===== config.mk =====
export PLATFORM = asap7
export DESIGN_NAME = alu_seq_flat
export DESIGN_NICKNAME = d
export VERILOG_FILES = /design/src/rtl/alu_pkg.sv /design/src/rtl/alu_seq_if.sv /design/src/rtl/alu_shift_step.sv /design/src/rtl/alu_seq.sv /design/src/flat_wrapper.sv
export SDC_FILE = /design/constraint.sdc
export NUM_CORES = 1
export LEC_CHECK = 0
export BUFFER_PORTS_ARGS = -buffer_cell BUFx3_ASAP7_75t_R
export CAP_MARGIN = 20
export CORE_UTILIZATION = 49
export CORNER = WC
export DETAILED_ROUTE_END_ITERATION = 10
export PLACE_DENSITY = 0.77
export RECOVER_POWER = 100
export SLEW_MARGIN = 40
export SYNTH_ARGS = -nofsm -noshare
export SYNTH_HDL_FRONTEND = slang
export SYNTH_SLANG_ARGS = --single-unit
export TNS_END_PERCENT = 50

===== constraint.sdc =====
# times in ps, capacitances in fF
create_clock -name clk -period 340 [get_ports clk]
set_input_delay 34 -clock clk [delete_from_list [all_inputs] [get_ports clk]]
set_output_delay 34 -clock clk [all_outputs]
set_load 0.5 [all_outputs]

===== src/rtl/alu_pkg.sv =====
// Shared definitions for the alu_seq command unit: op encoding and FSM states.
package alu_pkg;

  localparam logic [1:0] OP_SRA = 2'b00;
  localparam logic [1:0] OP_SRL = 2'b01;
  localparam logic [1:0] OP_SUB = 2'b10;
  localparam logic [1:0] OP_ADD = 2'b11;

  typedef enum logic [1:0] {
    IDLE  = 2'd0,
    SHIFT = 2'd1,
    DONE  = 2'd2
  } state_t;

endpackage


===== src/rtl/alu_seq_if.sv =====
// Request/response bus of the alu_seq unit. The producer/consumer side uses
// the master modport, the ALU itself uses the slave modport.
interface alu_seq_if #(
  parameter int WIDTH = 4,
  parameter int SHW   = 2
);

  logic             in_valid;
  logic             in_ready;
  logic [WIDTH-1:0] inA;
  logic [WIDTH-1:0] inB;
  logic [SHW-1:0]   inC;
  logic [1:0]       op;
  logic             out_valid;
  logic             out_ready;
  logic [WIDTH-1:0] ans;
  logic             cout;

  modport master (
    output in_valid, inA, inB, inC, op, out_ready,
    input  in_ready, out_valid, ans, cout
  );

  modport slave (
    input  in_valid, inA, inB, inC, op, out_ready,
    output in_ready, out_valid, ans, cout
  );

endinterface


===== src/rtl/alu_shift_step.sv =====
// One-bit right shift step: arithmetic (sign fill) or logical (zero fill),
// also reporting the bit that falls off the bottom.
module alu_shift_step #(
  parameter int WIDTH = 4
) (
  input  logic [WIDTH-1:0] acc,
  input  logic             arith,
  output logic [WIDTH-1:0] shifted,
  output logic             out_bit
);

  logic fill_s;

  // Fill bit is the sign for arithmetic shifts, zero otherwise.
  always_comb begin
    if (arith) begin
      fill_s = acc[WIDTH-1];
    end else begin
      fill_s = 1'b0;
    end
  end

  assign shifted = {fill_s, acc[WIDTH-1:1]};
  assign out_bit = acc[0];

endmodule


===== src/rtl/alu_seq.sv =====
// Multi-cycle handshaked ALU: single-step add/sub, iterative one-bit-per-clock
// shifts, with a carry/borrow/shift-out flag. The result is held until the
// consumer takes it; no new request is accepted until then.
module alu_seq
  import alu_pkg::*;
#(
  parameter int WIDTH = 4,
  parameter int SHW   = 2
) (
  input  logic       clk,
  input  logic       rst_n,
  alu_seq_if.slave   bus
);

  state_t           state_r;
  state_t           next_state_s;
  logic [WIDTH-1:0] acc_r;
  logic [WIDTH-1:0] acc_nxt_s;
  logic             cout_r;
  logic             cout_nxt_s;
  logic [SHW-1:0]   cnt_r;
  logic [SHW-1:0]   cnt_nxt_s;
  logic [1:0]       op_r;
  logic [1:0]       op_nxt_s;
  logic             in_ready_r;
  logic             out_valid_r;

  logic [WIDTH:0]   sum_s;
  logic [WIDTH:0]   diff_s;
  logic [WIDTH-1:0] shift_val_s;
  logic             shift_out_s;
  logic             arith_s;

  // Extra top bit holds carry for the sum and borrow for the difference.
  assign sum_s   = {1'b0, bus.inA} + {1'b0, bus.inB};
  assign diff_s  = {1'b0, bus.inA} - {1'b0, bus.inB};
  assign arith_s = (op_r == OP_SRA);

  alu_shift_step #(.WIDTH(WIDTH)) u_shift_step (
    .acc     (acc_r),
    .arith   (arith_s),
    .shifted (shift_val_s),
    .out_bit (shift_out_s)
  );

  // Next-state and datapath update selection for the command FSM.
  always_comb begin
    next_state_s = state_r;
    acc_nxt_s    = acc_r;
    cout_nxt_s   = cout_r;
    cnt_nxt_s    = cnt_r;
    op_nxt_s     = op_r;
    case (state_r)
      IDLE: begin
        if (bus.in_valid) begin
          case (bus.op)
            OP_ADD: begin
              {cout_nxt_s, acc_nxt_s} = sum_s;
              next_state_s            = DONE;
            end
            OP_SUB: begin
              acc_nxt_s    = diff_s[WIDTH-1:0];
              cout_nxt_s   = diff_s[WIDTH];
              next_state_s = DONE;
            end
            OP_SRA, OP_SRL: begin
              acc_nxt_s  = bus.inA;
              cout_nxt_s = 1'b0;
              op_nxt_s   = bus.op;
              if (bus.inC == {SHW{1'b0}}) begin
                next_state_s = DONE;
              end else begin
                cnt_nxt_s    = bus.inC;
                next_state_s = SHIFT;
              end
            end
            default: begin
              next_state_s = IDLE;
            end
          endcase
        end else begin
          next_state_s = IDLE;
        end
      end
      SHIFT: begin
        acc_nxt_s  = shift_val_s;
        cout_nxt_s = shift_out_s;
        cnt_nxt_s  = cnt_r - SHW'(1);
        if (cnt_r == SHW'(1)) begin
          next_state_s = DONE;
        end else begin
          next_state_s = SHIFT;
        end
      end
      DONE: begin
        if (bus.out_ready) begin
          next_state_s = IDLE;
        end else begin
          next_state_s = DONE;
        end
      end
      default: begin
        next_state_s = IDLE;
      end
    endcase
  end

  // State, datapath and registered handshake outputs; reset aborts any op.
  always_ff @(posedge clk or negedge rst_n) begin
    if (!rst_n) begin
      state_r     <= IDLE;
      acc_r       <= {WIDTH{1'b0}};
      cout_r      <= 1'b0;
      cnt_r       <= {SHW{1'b0}};
      op_r        <= 2'b00;
      in_ready_r  <= 1'b1;
      out_valid_r <= 1'b0;
    end else begin
      state_r     <= next_state_s;
      acc_r       <= acc_nxt_s;
      cout_r      <= cout_nxt_s;
      cnt_r       <= cnt_nxt_s;
      op_r        <= op_nxt_s;
      in_ready_r  <= (next_state_s == IDLE);
      out_valid_r <= (next_state_s == DONE);
    end
  end

  assign bus.ans       = acc_r;
  assign bus.cout      = cout_r;
  assign bus.in_ready  = in_ready_r;
  assign bus.out_valid = out_valid_r;

endmodule


===== src/flat_wrapper.sv =====
// flat-port wrapper written by rule: the top's interface ports become plain ports
module alu_seq_flat import alu_pkg::*;
#(
  parameter int WIDTH = 4,
  parameter int SHW   = 2
)
  (clk, rst_n, bus_in_valid, bus_inA, bus_inB, bus_inC, bus_op, bus_out_ready, bus_in_ready, bus_out_valid, bus_ans, bus_cout);
  alu_seq_if #(.WIDTH(WIDTH), .SHW(SHW)) bus_i ();
  input  logic clk;
  input  logic rst_n;
  input wire logic [$bits(bus_i.in_valid)-1:0] bus_in_valid;
  input wire logic [$bits(bus_i.inA)-1:0] bus_inA;
  input wire logic [$bits(bus_i.inB)-1:0] bus_inB;
  input wire logic [$bits(bus_i.inC)-1:0] bus_inC;
  input wire logic [$bits(bus_i.op)-1:0] bus_op;
  input wire logic [$bits(bus_i.out_ready)-1:0] bus_out_ready;
  output wire logic [$bits(bus_i.in_ready)-1:0] bus_in_ready;
  output wire logic [$bits(bus_i.out_valid)-1:0] bus_out_valid;
  output wire logic [$bits(bus_i.ans)-1:0] bus_ans;
  output wire logic [$bits(bus_i.cout)-1:0] bus_cout;
  assign bus_i.in_valid = bus_in_valid;
  assign bus_i.inA = bus_inA;
  assign bus_i.inB = bus_inB;
  assign bus_i.inC = bus_inC;
  assign bus_i.op = bus_op;
  assign bus_i.out_ready = bus_out_ready;
  assign bus_in_ready = bus_i.in_ready;
  assign bus_out_valid = bus_i.out_valid;
  assign bus_ans = bus_i.ans;
  assign bus_cout = bus_i.cout;
  alu_seq #(.WIDTH(WIDTH), .SHW(SHW)) u_core (.clk(clk), .rst_n(rst_n), .bus(bus_i));
endmodule

# Yosys cells after proc, flatten, opt, wreduce, memory -nomap -nowiden
# Index checks and enable logic that the tools add are counted.
# totals
ff_bits	13
latchBits	0
ram_bits	0
rom_bits	0
input_bits	16
wordCells	51
n_memories	0
# op_classes
add_sub_neg	3
mul	0
div	0
n_lt_le_gt_ge	0
eq_ne	11
shift	0
muxes	17
n_bitwise	0
n_reduce_logical	12
# op_table
op	n
2-to-1 mux 2 bit	7
one-hot mux 4 bit (3 select lines)	1
zero test 2 bit	5
== test 2 bit, second input constant	4
inequality test 2 bit, second input constant	4
one-hot mux 2 bit (2 select lines)	2
one-hot mux 4 bit (2 select lines)	1
== test 2 x 1 -> 1 bit, second input constant	3
one-hot mux 2 bit (3 select lines)	1
AND reduction 3 bit	2
adder 4 x 4 -> 5 bit	1
subtractor 4 x 4 -> 5 bit	1
2-to-1 mux 4 bit	1
AND reduction 4 bit	1
OR reduction 2 bit	2
one-hot mux 1 bit (3 select lines)	1
2-to-1 mux 1 bit	2
one-hot mux 1 bit (2 select lines)	1
AND reduction 2 bit	1
nonzero test 2 bit	1
subtractor 2 x 1 -> 2 bit, second input constant	1

# Logic depth before layout (Yosys ltp)
# Gate-level depths: netlist of run 1.
# depth
ltp_word	6
mapped_depth	10

# Hierarchy
# Synthesis of run 1 repeated with hierarchy kept, for this count alone.
# hier_totals
hier_cells	114
hier_area_um2	14.522
# by_module_without_submodules
mod	instances	cells_per_inst	area_per_inst_um2	seq_area_each_um2
alu_seq	1	108	14.011	4.549
alu_shift_step	1	6	0.510	0.000

# Worst setup path after synthesis of run 1
# Ideal clock, no wire load.
# synth_path
kind	in2reg
startpoint	in bus_inA[0]
endpoint	reg u_core.cout_r, in the netlist u_core.bus.cout
setup_ps	10.6
arrival_time_ps	363.3
slack_ps	-33.8
path_stages	10
path_buffers	1
path_cell_list	INVx1 > AND2x2 > FAx1 > INVx1 > FAx1 > INVx1 > MAJx2 > AO221x1 > OA211x2 > BUFx6f
# synth_via
elab_chain_cells	4
word_cells_on_any_way	5
cone_classes	add/sub (2); mux (3)
# synth_rtl
item	line_no	text
start, declared	flat_wrapper.sv:12	input wire logic [$bits(bus_i.inA)-1:0] bus_inA;
subtractor 4 x 4 -> 5 bit or adder 4 x 4 -> 5 bit (tied branches)	alu_seq.sv:36, alu_seq.sv:35	
one-hot mux 1 bit (3 select lines) (*)	alu_seq.sv:56	case (bus.op)
2-to-1 mux 1 bit (*)	alu_seq.sv:55	if (bus.in_valid) begin
one-hot mux 1 bit (2 select lines) (*)	alu_seq.sv:53	case (state_r)
end signal, assigned	alu_seq.sv:121	cout_r <= cout_nxt_s;
end, declared	alu_seq.sv:19	logic cout_r;
# Every way passes the cells marked *; elsewhere a longest branch is shown, timed or not. The select of a mux whose other input is x is not followed.
# A chain may end at the register's enable or synchronous reset.

# Worst setup path after layout of run 1
# layout_path
startpoint	in bus_inB[0]
endpoint	reg u_core.acc_r[3], in the netlist u_core.bus.ans[3]
# layout_via
elab_chain_cells	4
word_cells_on_any_way	5
cone_classes	add/sub (2); mux (3)
# layout_rtl
item	line_no	text
start, declared	flat_wrapper.sv:13	input wire logic [$bits(bus_i.inB)-1:0] bus_inB;
subtractor 4 x 4 -> 5 bit or adder 4 x 4 -> 5 bit (tied branches)	alu_seq.sv:36, alu_seq.sv:35	
one-hot mux 4 bit (3 select lines) (*)	alu_seq.sv:56	
2-to-1 mux 4 bit (*)	alu_seq.sv:55	
one-hot mux 4 bit (2 select lines) (*)	alu_seq.sv:53	
end signal, assigned	alu_seq.sv:112	acc_r <= {WIDTH{1'b0}};
end signal, assigned	alu_seq.sv:120	acc_r <= acc_nxt_s;
end, declared	alu_seq.sv:17	logic [WIDTH-1:0] acc_r;
# Marks and branches as above.

==> results of run 1 <==
==> metal layers <==
layer	up-vias	share of wire, %	track usage, %
M5	0	6.2	4.24
M1	390	-	-
M6	0	0	0
M7	-	0	0
M3	46	51	13.5
M4	12	8.3	1.62
M2	494	34	13.1
==> worst min-delay path by stage <==
stage | slack (ps) | end | depth (start not counted)
final | 21 | u_core.op_r[1] | 3
after global placement | 37 | u_core.cnt_r[0] | 1
after detailed placement | 37 | u_core.bus.out_valid | 1
after global routing | 20 | u_core.op_r[1] | 3
after CTS | 19 | u_core.op_r[1] | 3
after floorplan | -9 | u_core.bus.in_ready | 0
==> logic make-up after synthesis <==
family / after synthesis
AO/OA/AOI/OAI: 25
XOR/XNOR: 6
adder cells (fa/ha/maj): 7
buffers and inverters: 28
flip-flops: 12
other: 1
AND/OR/NAND/NOR: 23
==> through the flow <==
stage / hold WS (ps) / instances / setup slack [ps] / cell area [sq um] / power [mW]
2_1_floorplan: -8.84 / 113 / -31.0 / 14.1 / 0.145
3_3_place_gp: 36.7 / 175 / -77.1 / 17.2 / 0.166
3_5_place_dp: 37.1 / 175 / -81.8 / 17.2 / 0.168
4_1_cts: 18.9 / 180 / 5.38 / 17.6 / 0.185
5_1_grt: 19.5 / 180 / 2.22 / 17.5 / 0.188
6_report: 21.2 / 180 / 7.85 / 17.5 / 0.178
==> cell usage in the layout (no fill, tap or decap), types with 2 or more instances in the layout <==
cell type                netlist  routed
INVx1_ASAP7_75t_R             22      21
BUFx2_ASAP7_75t_R              1      16
BUFx3_ASAP7_75t_R              0      14
DFFASRHQNx1_ASAP7_75t_R       12      12
TIEHIx1_ASAP7_75t_R            1      12
OA21x2_ASAP7_75t_R             8       8
NOR2x1_ASAP7_75t_R             6       6
AO21x1_ASAP7_75t_R             5       5
AND2x2_ASAP7_75t_R             5       4
NAND2x1_ASAP7_75t_R            4       4
OR3x1_ASAP7_75t_R              4       4
XNOR2x2_ASAP7_75t_R            4       4
AO221x1_ASAP7_75t_R            4       4
FAx1_ASAP7_75t_R               4       4
MAJx2_ASAP7_75t_R              3       3
INVx2_ASAP7_75t_R              2       2
AND3x1_ASAP7_75t_R             2       2
OA211x2_ASAP7_75t_R            2       2
AO22x1_ASAP7_75t_R             2       2
==> state kept, by name, indices dropped and copies added, names as in the netlist <==
signal	cells
u_core.state_r	1
u_core.bus.ans	4
u_core.op_r	2
u_core.bus.out_valid	1
u_core.bus.cout	1
u_core.bus.in_ready	1
u_core.cnt_r	2
==> where the power goes <==
part | switching [mW] | internal (mW) | leakage, nW | total, mW
combinational | 0.0432 | 0.0559 | 128 | 0.0992
sequential | 0.00915 | 0.0532 | 28.2 | 0.0624
clock | 0.00960 | 0.00707 | 2.83 | 0.0167
total | 0.0620 | 0.116 | 159 | 0.178
==> cell type report <==
type	count	area, sq um	area share (%)
repair buffers	29	2.58	14.8
tie cells	12	0.525	3.00
flip-flops and latches	12	4.55	26.0
clock buffers	3	0.219	1.25
inverters	25	1.27	7.26
well taps	38	1.11	6.34
multi-input cells	61	7.23	41.4
==> worst register-to-register path, delay by kind of cell, from the launching register on <==
kind                   cells  stage delay (ps)
buffers and inverters      1               40
AOI/OAI and AO/OA          2               73
DFF                        1               95
and+or+nand+nor            2               81
==> what timing repair did <==
item                                    CTS  global route
hold buffers                              2             0
endpoints found under the setup margin    1             1
hold endpoints to repair                 12             0
resized for setup                         2             1
setup buffers                             0             0
pin swaps                                 3             0
==> results.md, run 1 <==
Worst setup path:
- The endpoint identified for the worst register-to-register timing path is u_core.bus.ans[3].
- The endpoint kind of the worst setup timing path is a flop.
- The critical path contains buffers and inverters numbering 2 combined.
- The number of cells on the worst reg-to-reg path is 5.
- The largest single stage delay on the critical path is 58 ps.
- The start-to-end type of the worst setup path is input port to flop.
- The highest net fanout along the worst path is 3.
- Among all stages on the critical path, the largest delay is contributed by FAx1_ASAP7_75t_R.
- The cell family contributing the most delay on the critical path is adder cells.
- For the worst setup path, the data required time is 370 ps.
- The library cell appearing most often on the critical path is MAJx2_ASAP7_75t_R.
- The path length in cells of the critical path is 9.
- In this run the worst setup path terminates at u_core.bus.ans[3].
- The launch instance of the worst register-to-register path is u_core.bus.out_valid.
- The critical path goes through BUFx3 -> AND2x2 -> MAJx2 -> MAJx2 -> INVx1 -> FAx1 -> AO221x1 -> AO21x1 -> AND3x1.
- The register-to-register setup slack is 23 ps.
- The category of the worst setup path launch point is an input port.
- The start point of the critical path is bus_inB[0].
- The arrival time of data at the critical path endpoint is 362 ps.

Synthesis:
- The post-synthesis xor/xnor area fraction is 7.27%.
- The basic-gate share of the synthesized area counting and, or, nand and nor cells is 16.6%.
- Counting flops with an async set or reset pin after synthesis yields a share of 100%.
- The dominant cell type by area after synthesis is DFFASRHQNx1_ASAP7_75t_R.
- Of the total synthesized cell area, the portion taken by full adders, half adders and majority gates is 9.01%.
- The commonest cells after synthesis are INVx1_ASAP7_75t_R, DFFASRHQNx1_ASAP7_75t_R, OA21x2_ASAP7_75t_R.
- The synthesized area divided by synthesized cell count is 0.132 sq um.
- The count of cell types in the netlist is 28.
- The most common flop cell mapped by yosys is DFFASRHQNx1_ASAP7_75t_R.
- The number of register bits inferred by synthesis is 12.
- The synthesized netlist devotes 21.5% of its cell area to compound gates.
- By area, the combinational part of the netlist is dominated by compound AO/OA/AOI/OAI gates.
- Yosys attributes the largest share of cell area to DFFASRHQNx1_ASAP7_75t_R, INVx1_ASAP7_75t_R, FAx1_ASAP7_75t_R.
- The area fraction of the dominant cell type after synthesis is 33.9%.
- The cell count after synthesis came out at 102.
- The number of warnings issued by yosys is 1.
- The mapped cell area is 13.4 sq um.
- The sequential element share of the synthesized area is 33.9%.
- The most frequent cell after synthesis is INVx1_ASAP7_75t_R.

Detailed routing:
- After detailed routing, the number of vias per cell comes to 5.23.
- Detailed routing inserted a total of 942 vias.
- The remaining routing DRC violations is 0.
- The routed wire length on M3 is 124 microns.
- In this run the remaining antenna-violating nets after routing total 0.
- The sum of routed wire segments on M2 is 82 microns.
- For this block, the routed nets add up to 242 microns of wire.
- For this block, the initial DRC count from the detailed router was 27.
- The pre-antenna-repair detailed-routing pass consisted of 4 iterations.
- Wire segments on M4 add up to 20 microns in the final route.
- The mean routed wirelength per cell is 1.34 microns.

Clock network:
- The clock tree from TritonCTS is built.
- CTS saw 12 sinks.
- The clock passes through at most 2 buffers.
- The H-tree depth reported by CTS is 1.
- The root buffer cell chosen for the clock tree is BUFx2_ASAP7_75t_R.
- Counting the buffers created by CTS gives 3.
- The clock reaches the later pin of the worst-skew pair after 59 ps.
- The clock slew at the register clock pins of the worst setup and hold paths is 31 ps.

Placement:
- In this run the tool buffered the top-level ports with 22 buffer cells.
- After legalization and detailed placement, the total HPWL measured 211 microns.
- The routability-driven placement congestion ratio is 0.466.

Timing:
- The minimum period implied by the final worst setup slack is 332 ps.
- The hold violation count in the final report came to 0.
- Setup repair after global routing left no endpoint under its margin.
- Setup violations remaining at the end of the flow were counted as 0.
- The worst slew margin relative to its limit is 73.4%.
- The highest clock rate is 3010 MHz.
- The worst path uses 97.7% of the clock period.
- The number of pins exceeding their max-slew limit in the final report was 0.
- The transition time at the pin with the least slew margin is 85.1 ps.
- The clock arrives with 3.72 ps of skew.
- The sum of negative setup slack is 0 ps.

Layout:
- The repair_antennas step left the layout with diodes totalling 0.
- The area added between synthesis and finish is 30.2%.
- The post-layout net count is 164.
- The end-of-flow core utilization is 65.7%.
- The fraction of layout cells with a size suffix above 1 is 43.0%.
- The final-layout fill cell count is 175.

Die:
- The floorplan step defined a die boundary enclosing 52.3 sq um.
- The region available for standard cell placement spans 26.6 sq um.
- The number of I/O pins is 23.
- The effective utilization at floorplan is 50.5%.
- In this run the horizontal extent of the chip is 7.23 microns.
- The number of placement rows is 19.
- The die is 7.23 microns tall.

Power:
- Dividing total power by cell area gives a power density of 10200 nW/um^2.
- The leakage dissipation is 159 nW.
- The worst-case IR drop observed on VDD is 4.68 mV.

Global routing:
- The leftover overflow at the end of global routing is 0.
- The first global-routing pass estimated 428 microns of wire.
- Entering global routing, the biggest net connects 13 pins.
- The via count of the first global-routing pass is 1002.
- The total global-route track usage is 6.60%.

Job:
- Across the run, the number of max-cap violations was 0.

Run status:
- The flow ran to the end, and the final reports show no timing, DRC or antenna violations.

Worst hold path:
- The worst min-delay path class is input port to asynchronous set/reset pin.
Power figures use the tool's default switching activity.
==> inputs of run 2 (changes only) <==
==> constraint.sdc (replaced) <==
# times in ps, capacitances in fF
create_clock -name clk -period 290 [get_ports clk]
set_input_delay 29 -clock clk [delete_from_list [all_inputs] [get_ports clk]]
set_output_delay 29 -clock clk [all_outputs]
set_load 0.5 [all_outputs]
==> run 2 against run 1 <==
Effect of this change: the flow now finishes with violations (negative setup slack); cell count grew 4.4%; via count grew 9.9%; first-iteration DRC count shrank 48%; largest power group unchanged; worst setup slack lost 44 ps; sequential power grew 19%; register-to-register slack lost 45 ps; global-route usage shrank 0.21 points; design area grew 5.3%; utilization grew 3.5 points; clock-buffer cell count grew 1.
==> results.md, run 2 (same netlist as run 1, synthesis figures left out) <==
Detailed routing:
- The number of detailed-route iterations in the first pass is 2.
- The DRC marker count from the first detailed-route iteration is 14.
- The routed via count divided by cell count is 5.51.
- The detailed router placed 1035 vias in this run.
- The remaining antenna violation count is 0.
- The total wire length is 247 microns.
- Dividing the detail-routed wire length by the instance count gives 1.31 microns.
- In the routed design, unresolved DRC markers number 0.

Layout:
- The top cell types in the final layout, fill and taps aside, are BUFx2_ASAP7_75t_R, INVx1_ASAP7_75t_R, BUFx3_ASAP7_75t_R.
- The area added between synthesis and finish is 37.0%.
- The library cell used most frequently in the layout, excluding fill and tap cells, is BUFx2_ASAP7_75t_R.
- The end-of-flow core utilization is 69.2%.
- The fraction of layout cells with a size suffix above 1 is 49.3%.
- 0 antenna diodes ended up in the layout.
- The total non-filler cell area in the finished layout is 18.4 sq um.
- The number of flip-flops under the largest register name is 4.
- The post-layout net count is 171.

Worst setup path:
- Data arrives at the worst endpoint at 378 ps.
- The family of cells with the greatest summed delay on the critical path is adder cells.
- The slowest cell on the critical path is OA211x2_ASAP7_75t_R.
- Walking the worst path, the cells encountered are BUFx12f -> INVx8 -> AND2x4 -> FAx1 -> INVx1 -> FAx1 -> BUFx2 -> INVx1 -> MAJx2 -> AO221x1 -> OA211x2.
- The critical path is of the input port to flop type.
- The worst setup path is captured at a flop.
- Data on the critical path is required at its endpoint by 342 ps.
- Along the worst path, the maximum fanout reaches 3.
- On the worst path, the slowest cell contributes a delay of 54 ps.
- The worst path buffer plus inverter count is 5.
- The category of the worst setup path launch point is an input port.

Timing:
- In this run the tightest slew margin relative to its limit is 71.7%.
- The number of pins exceeding their max-slew limit in the final report is 0.
- Setup slack on the critical path of the routed design comes to -36.2 ps.
- Between clock sinks in the finished design, the worst skew comes to 5.75 ps.
- Dividing the final minimum period by the clock period gives 112%.
- Setup violations remaining at the end of the flow were counted as 7.
- Hold timing on the final database bottoms out at a slack of 10.6 ps.
- The hold violation count in the final report was 0.
- At the pin with the least slew margin, the transition time is 90.6 ps.
- For the finished layout, the period the worst path requires is 326 ps.
- The highest clock rate is 3070 MHz.
- Setup repair after global routing could not meet its margin everywhere.

Power:
- Combinational logic is responsible for 54.4% of the overall power.
- The overall power after layout is 0.229 mW.
- The worst-case IR drop observed on VDD is 6.10 mV.
- The total net switching power is 0.0785 mW.
- The sequential cell fraction of total power is 32.5%.
- The analysis attributes to cell leakage a power of 172 nW.
- Per report_power, the clock group accounts for 13.2% of the total.
- The switching fraction of total power is 34.3%.
- The cell area power density is 12400 nW/um^2.
- Cell internal power was estimated by the tool at 0.150 mW.

Die:
- In this run the vertical extent of the chip is 7.23 microns.
- The die width is 7.23 microns.
- The number of placement rows is 19.
- Pin placement for this block handled 23 I/O pins.
- The die covers 52.3 sq um.
- The effective utilization at floorplan is 50.5%.
- The area of the core is 26.6 sq um.

Placement:
- At the end of routability-driven placement, the weighted congestion stood at 0.466.
- The worst slack at placement is -129 ps.
- Detailed placement ended at an HPWL of 213 microns.
- The count of buffers inserted at the top-level ports is 22.
- The post-placement cell area is 17.6 sq um.

Clock network:
- TritonCTS built the clock tree.
- The clock tree buffer depth is 2.
- Clock latency on the worst-skew pair, taken at its later pin, is 61 ps.
- The clock buffer count from CTS is 3.
- The clock slew at the register clock pins of the worst setup and hold paths is 37 ps.
- In this run the number of H-tree levels came out at 1.
- CTS saw 12 sinks.
- The clock tree root driver cell is BUFx2_ASAP7_75t_R.

Run status:
- The checks that failed: negative setup slack.
- The run finished, with violations left.

Worst hold path:
- The worst min-delay path class is input port to asynchronous set/reset pin.

Job:
- The tool flagged a number of max-cap violations equal to 0.

Global routing:
- Entering global routing, the biggest net connects 13 pins.
- The first global-routing pass estimated 422 microns of wire.
- The via count of the first global-routing pass is 1030.
- The leftover overflow at the end of global routing is 0.
- The total global-route track usage is 6.38%.
## run 2: cell types whose count changed in the layout (fill, tap and decap cells not counted)
cell                 before  now
NAND2x2_ASAP7_75t_R       0    1
NAND2x1_ASAP7_75t_R       4    3
INVx2_ASAP7_75t_R         2    5
INVx1_ASAP7_75t_R        21   18
BUFx2_ASAP7_75t_R        16   23
NAND3x1_ASAP7_75t_R       1    0
NAND3x2_ASAP7_75t_R       0    1
BUFx8_ASAP7_75t_R         0    1
## run 2: layer usage
metal	track usage, %	vias up	wire (microns)
M1	-	404	-
M3	13.7	42	132
M2	12.6	578	83
M5	3.24	0	10
M7	0	-	0
M4	1.71	11	21
M6	0	0	0
## run 2: power by group through the flow
| stage | logic [mW] | clock network (mW) | registers, mW |
|---|---|---|---|
| 4_1_cts | 0.129 | 0.0301 | 0.0742 |
| 6_report | 0.124 | 0.0302 | 0.0742 |
| 5_1_grt | 0.131 | 0.0310 | 0.0754 |
| 3_5_place_dp | 0.127 | 0 | 0.0749 |
| 2_1_floorplan | 0.0960 | 0 | 0.0740 |
| 3_3_place_gp | 0.125 | 0 | 0.0747 |
## run 2: repair_timing
action / 4_1_cts / 5_1_grt
gates cloned: 0 / 0
hold buffers: 2 / 0
endpoints found under the setup margin: 7 / 8
gates resized for setup: 5 / 0
pin swaps: 9 / 2
endpoints found under the hold margin: 12 / 0
setup buffers: 1 / 0
## run 2: worst paths after layout
check | cells after the start | slack (ps) | to | start
setup reg to reg | 4 | -22 | u_core.bus.ans[2] | u_core.state_r[0]
setup / recovery | 11 | -36 | u_core.bus.cout | bus_inA[0]
hold reg to reg | 1 | 88 | u_core.op_r[1] | u_core.op_r[1]
hold / removal | 3 | 11 | u_core.bus.out_valid | rst_n
max in group asynchronous | 3 | 226 | u_core.bus.in_ready | rst_n
min in group clk | 3 | 14 | u_core.op_r[1] | bus_op[1]
## run 2: tightest hold or removal path, stage by stage
cell and delay, ps:
BUFx2_ASAP7_75t_R 19, BUFx2_ASAP7_75t_R 23, BUFx2_ASAP7_75t_R 50
## run 2: layout make-up
cell class / instances / area, sq um
Multi-Input combinational cell: 61 / 7.42
Fill cell: 162 / 8.19
Timing Repair Buffer: 36 / 3.09
Inverter: 25 / 1.31
Sequential cell: 12 / 4.55
Tap cell: 38 / 1.11
Clock buffer: 4 / 0.394
Tie cell: 12 / 0.525
## run 2: through the flow
stage,setup TNS [ps],std cells
global route,-178,188
global placement,-319,181
CTS,-118,188
detailed placement,-346,181
finish,-137,188
floorplan,-213,113
==> inputs of run 3 (changes only) <==
--- a/config.mk
+++ b/config.mk
@@ -10,6 +10,7 @@
 export CORE_UTILIZATION = 49
 export CORNER = WC
 export DETAILED_ROUTE_END_ITERATION = 10
+export GPL_TIMING_DRIVEN = 0
 export PLACE_DENSITY = 0.77
 export RECOVER_POWER = 100
 export SLEW_MARGIN = 40
==> run 3 against run 2 <==
Effect of this change: the flow still finishes with violations (negative setup slack); power fell by 0.75%; global-route usage fell by 0.087 points; die area did not move; sequential power barely moved; register-to-register slack barely moved; critical endpoint is now u_core.bus.ans[3]; highest routed layer unchanged.
==> results.md, run 3 (same netlist as run 1, synthesis figures left out) <==
Clock network:
- The clock tree root driver cell is BUFx2_ASAP7_75t_R.
- After clock tree synthesis, the clock-pin slew on the worst setup and hold paths is 33 ps.
- Counting every sink on the clock net gives 12.
- TritonCTS built the clock tree.
- The clock buffer count from CTS is 3.
- In this run the deepest clock path goes through 2 buffers.
- The latest clock arrival within the worst-skew pair is 59 ps.
- The H-tree depth reported by CTS is 1.

Power:
- The cell area power density is 12700 nW/um^2.
- The overall power after layout is 0.227 mW.
- The worst-case IR drop observed on VDD is 5.51 mV.
- Summed over all cells, the static leakage comes to 166 nW.

Placement:
- The worst slack at placement is -132 ps.
- At the end of routability-driven placement, the weighted congestion stood at 0.464.
- The post-placement cell area is 17.1 sq um.
- Counting tap cells, the placed design contains a total of 173 instances.
- Detailed placement ended at an HPWL of 209 microns.
- The count of buffers inserted at the top-level ports is 22.

Layout:
- The post-layout net count is 164.
- The finished layout holds 181 standard cells, fillers aside.
- Measured on the finished design, the core utilization comes to 67.3%.
- The register with the most flip-flops in the layout has 4 of them.
- The number of antenna cells inserted is 0.
- The finished cells cover 17.9 sq um.
- The area added between synthesis and finish is 33.3%.
- Leaving out fill and tap cells, the most frequent cell in the layout is INVx1_ASAP7_75t_R.
- Cells with a size suffix above 1 make up 46.9% of the layout.
- The top cell types in the final layout, fill and taps aside, are INVx1_ASAP7_75t_R, BUFx2_ASAP7_75t_R, BUFx3_ASAP7_75t_R.

Die:
- The die covers 52.3 sq um.
- The effective utilization at floorplan is 50.5%.
- The number of placement rows is 19.
- The number of I/O pins is 23.
- From bottom edge to top edge, the die measures 7.23 microns.
- The area of the core is 26.6 sq um.
- The die is 7.23 microns wide.

Timing:
- In the post-route analysis, the smallest setup slack over all paths is -36.2 ps.
- The setup-violating endpoint count in the final report is 6.
- Subtracting the final worst setup slack from the clock period gives 326 ps.
- The number of pins exceeding their max-slew limit in the final report came to 0.
- The final critical-path share of the clock period is 112%.
- Setup repair after global routing could not meet its margin everywhere.
- The hold violation count in the final report is 0.
- Headroom to the max-slew limit came out at 71.3%.
- The highest clock rate is 3070 MHz.
- The transition time at the pin with the least slew margin is 91.7 ps.
- The worst clock skew is 4.07 ps.

Detailed routing:
- After detailed routing, the number of remaining DRC violations is 0.
- The remaining antenna violation count is 0.
- The first routing iteration left 29 violations.
- In the routed layout, each cell is associated on average with a via count of 5.29.
- Dividing the detail-routed wire length by the instance count gives 1.31 microns.
- The final layout contains routed wiring with a total length of 237 microns.
- The count of vias placed by the detailed router is 958.
- The routed wire length on M3 is 123 microns.
- The detailed-routed wire length on M4 is 20 microns.
- The sum of routed wire segments on M2 is 81 microns.
- The number of detailed-route iterations in the first pass is 4.

Worst setup path:
- The setup path with the least slack is of type input port to flop.
- The worst setup path is launched from an input port.
- The register-to-register setup slack is -21 ps.
- Walking the worst path, the cells encountered are BUFx12f -> INVx8 -> AND2x4 -> FAx1 -> INVx1 -> FAx1 -> XNOR2x2 -> XNOR2x2 -> AO21x1 -> AND3x1.
- In this run the critical register-to-register path is captured at u_core.bus.ans[3].
- The largest individual stage delay along the critical path comes from the cell XNOR2x2_ASAP7_75t_R.
- For the worst setup path, the data required time is 321 ps.
- In this run the worst path has a maximum fanout of 3.
- The worst register-to-register path begins at u_core.state_r[0].
- The family of cells with the greatest summed delay on the critical path is XOR/XNOR gates.
- The depth of the worst register-to-register path is 4.
- STA classifies the critical path endpoint as a flop.
- The path length in cells of the critical path is 10.
- The stage delay of the slowest cell on the critical path is 66 ps.
- Data arrives at the worst endpoint at 357 ps.
- The worst path buffer plus inverter count is 3.

Global routing:
- The pin count of the biggest net entering global routing is 13.
- Across every metal layer, demand over resource in global routing totals 6.30%.
- The first global-routing pass estimated 416 microns of wire.
- The via count of the first global-routing pass is 1011.
- The leftover overflow at the end of global routing is 0.

Run status:
- The final reports fail on negative setup slack.
- The flow ran to the end, but the final reports show violations.

Worst hold path:
- The tightest min-delay check is of the input port to asynchronous set/reset pin type.

Job:
- The tool flagged a number of max-cap violations equal to 0.
==> run 3: cell count changes in the layout (fill, tap and decap cells not counted), sizes merged <==
cell  previous run  this run
BUF             40        33
==> run 3: worst max-delay path by stage <==
stage                from                 to  slack (ps)
6_report       bus_inA[0]  u_core.bus.ans[3]         -36
3_3_place_gp   bus_inA[0]  u_core.bus.ans[3]        -129
3_5_place_dp   bus_inA[0]  u_core.bus.ans[3]        -132
5_1_grt        bus_inA[0]  u_core.bus.ans[3]         -46
4_1_cts        bus_inA[0]  u_core.bus.ans[3]         -39
2_1_floorplan  bus_inA[0]  u_core.bus.ans[3]         -76
==> run 3: cell type report <==
class                           count  area, sq um
Timing Repair Buffer               27         2.38
Buffer                              2        0.219
Clock buffer                        4        0.394
Inverter                           25         1.30
Tie cell                           12        0.525
Fill cell                         165         8.69
Sequential cell                    12         4.55
Multi-Input combinational cell     61         7.44
Tap cell                           38         1.11
==> run 3: power by group <==
group / internal, mW / switching, mW
combinational: 0.0698 / 0.0534
clock: 0.0173 / 0.0118
sequential: 0.0623 / 0.0122
==> run 3: repair_timing <==
| action | CTS | global route |
|---|---|---|
| setup buffers | 2 | 1 |
| gates resized for setup | 4 | 2 |
| endpoints found under the hold margin | 12 | 0 |
| setup endpoints to repair | 10 | 9 |
| pin swaps | 9 | 3 |
| hold buffers | 2 | 0 |
==> run 3: worst reg2reg max path, stage delays in order (launching register included) <==
cell and delay [ps]:
DFFASRHQNx1_ASAP7_75t_R 126, NAND3x2_ASAP7_75t_R 55, AO221x1_ASAP7_75t_R 42, AO21x1_ASAP7_75t_R 24, AND3x1_ASAP7_75t_R 35
==> run 3: routing by layer <==
| metal | part of all wire (%) | GRT usage (%) |
|---|---|---|
| M6 | 0 | 0 |
| M4 | 8.4 | 1.38 |
| M5 | 4.6 | 3.32 |
| M7 | 0 | 0 |
| M3 | 52 | 13.7 |
| M2 | 34 | 12.4 |
==> run 3: metrics by stage <==
stage	hold WS, ps	TNS [ps]
2_1_floorplan	-13.8	-213
3_3_place_gp	31.0	-458
3_5_place_dp	30.8	-489
4_1_cts	10.7	-119
5_1_grt	11.8	-182
6_report	13.1	-108
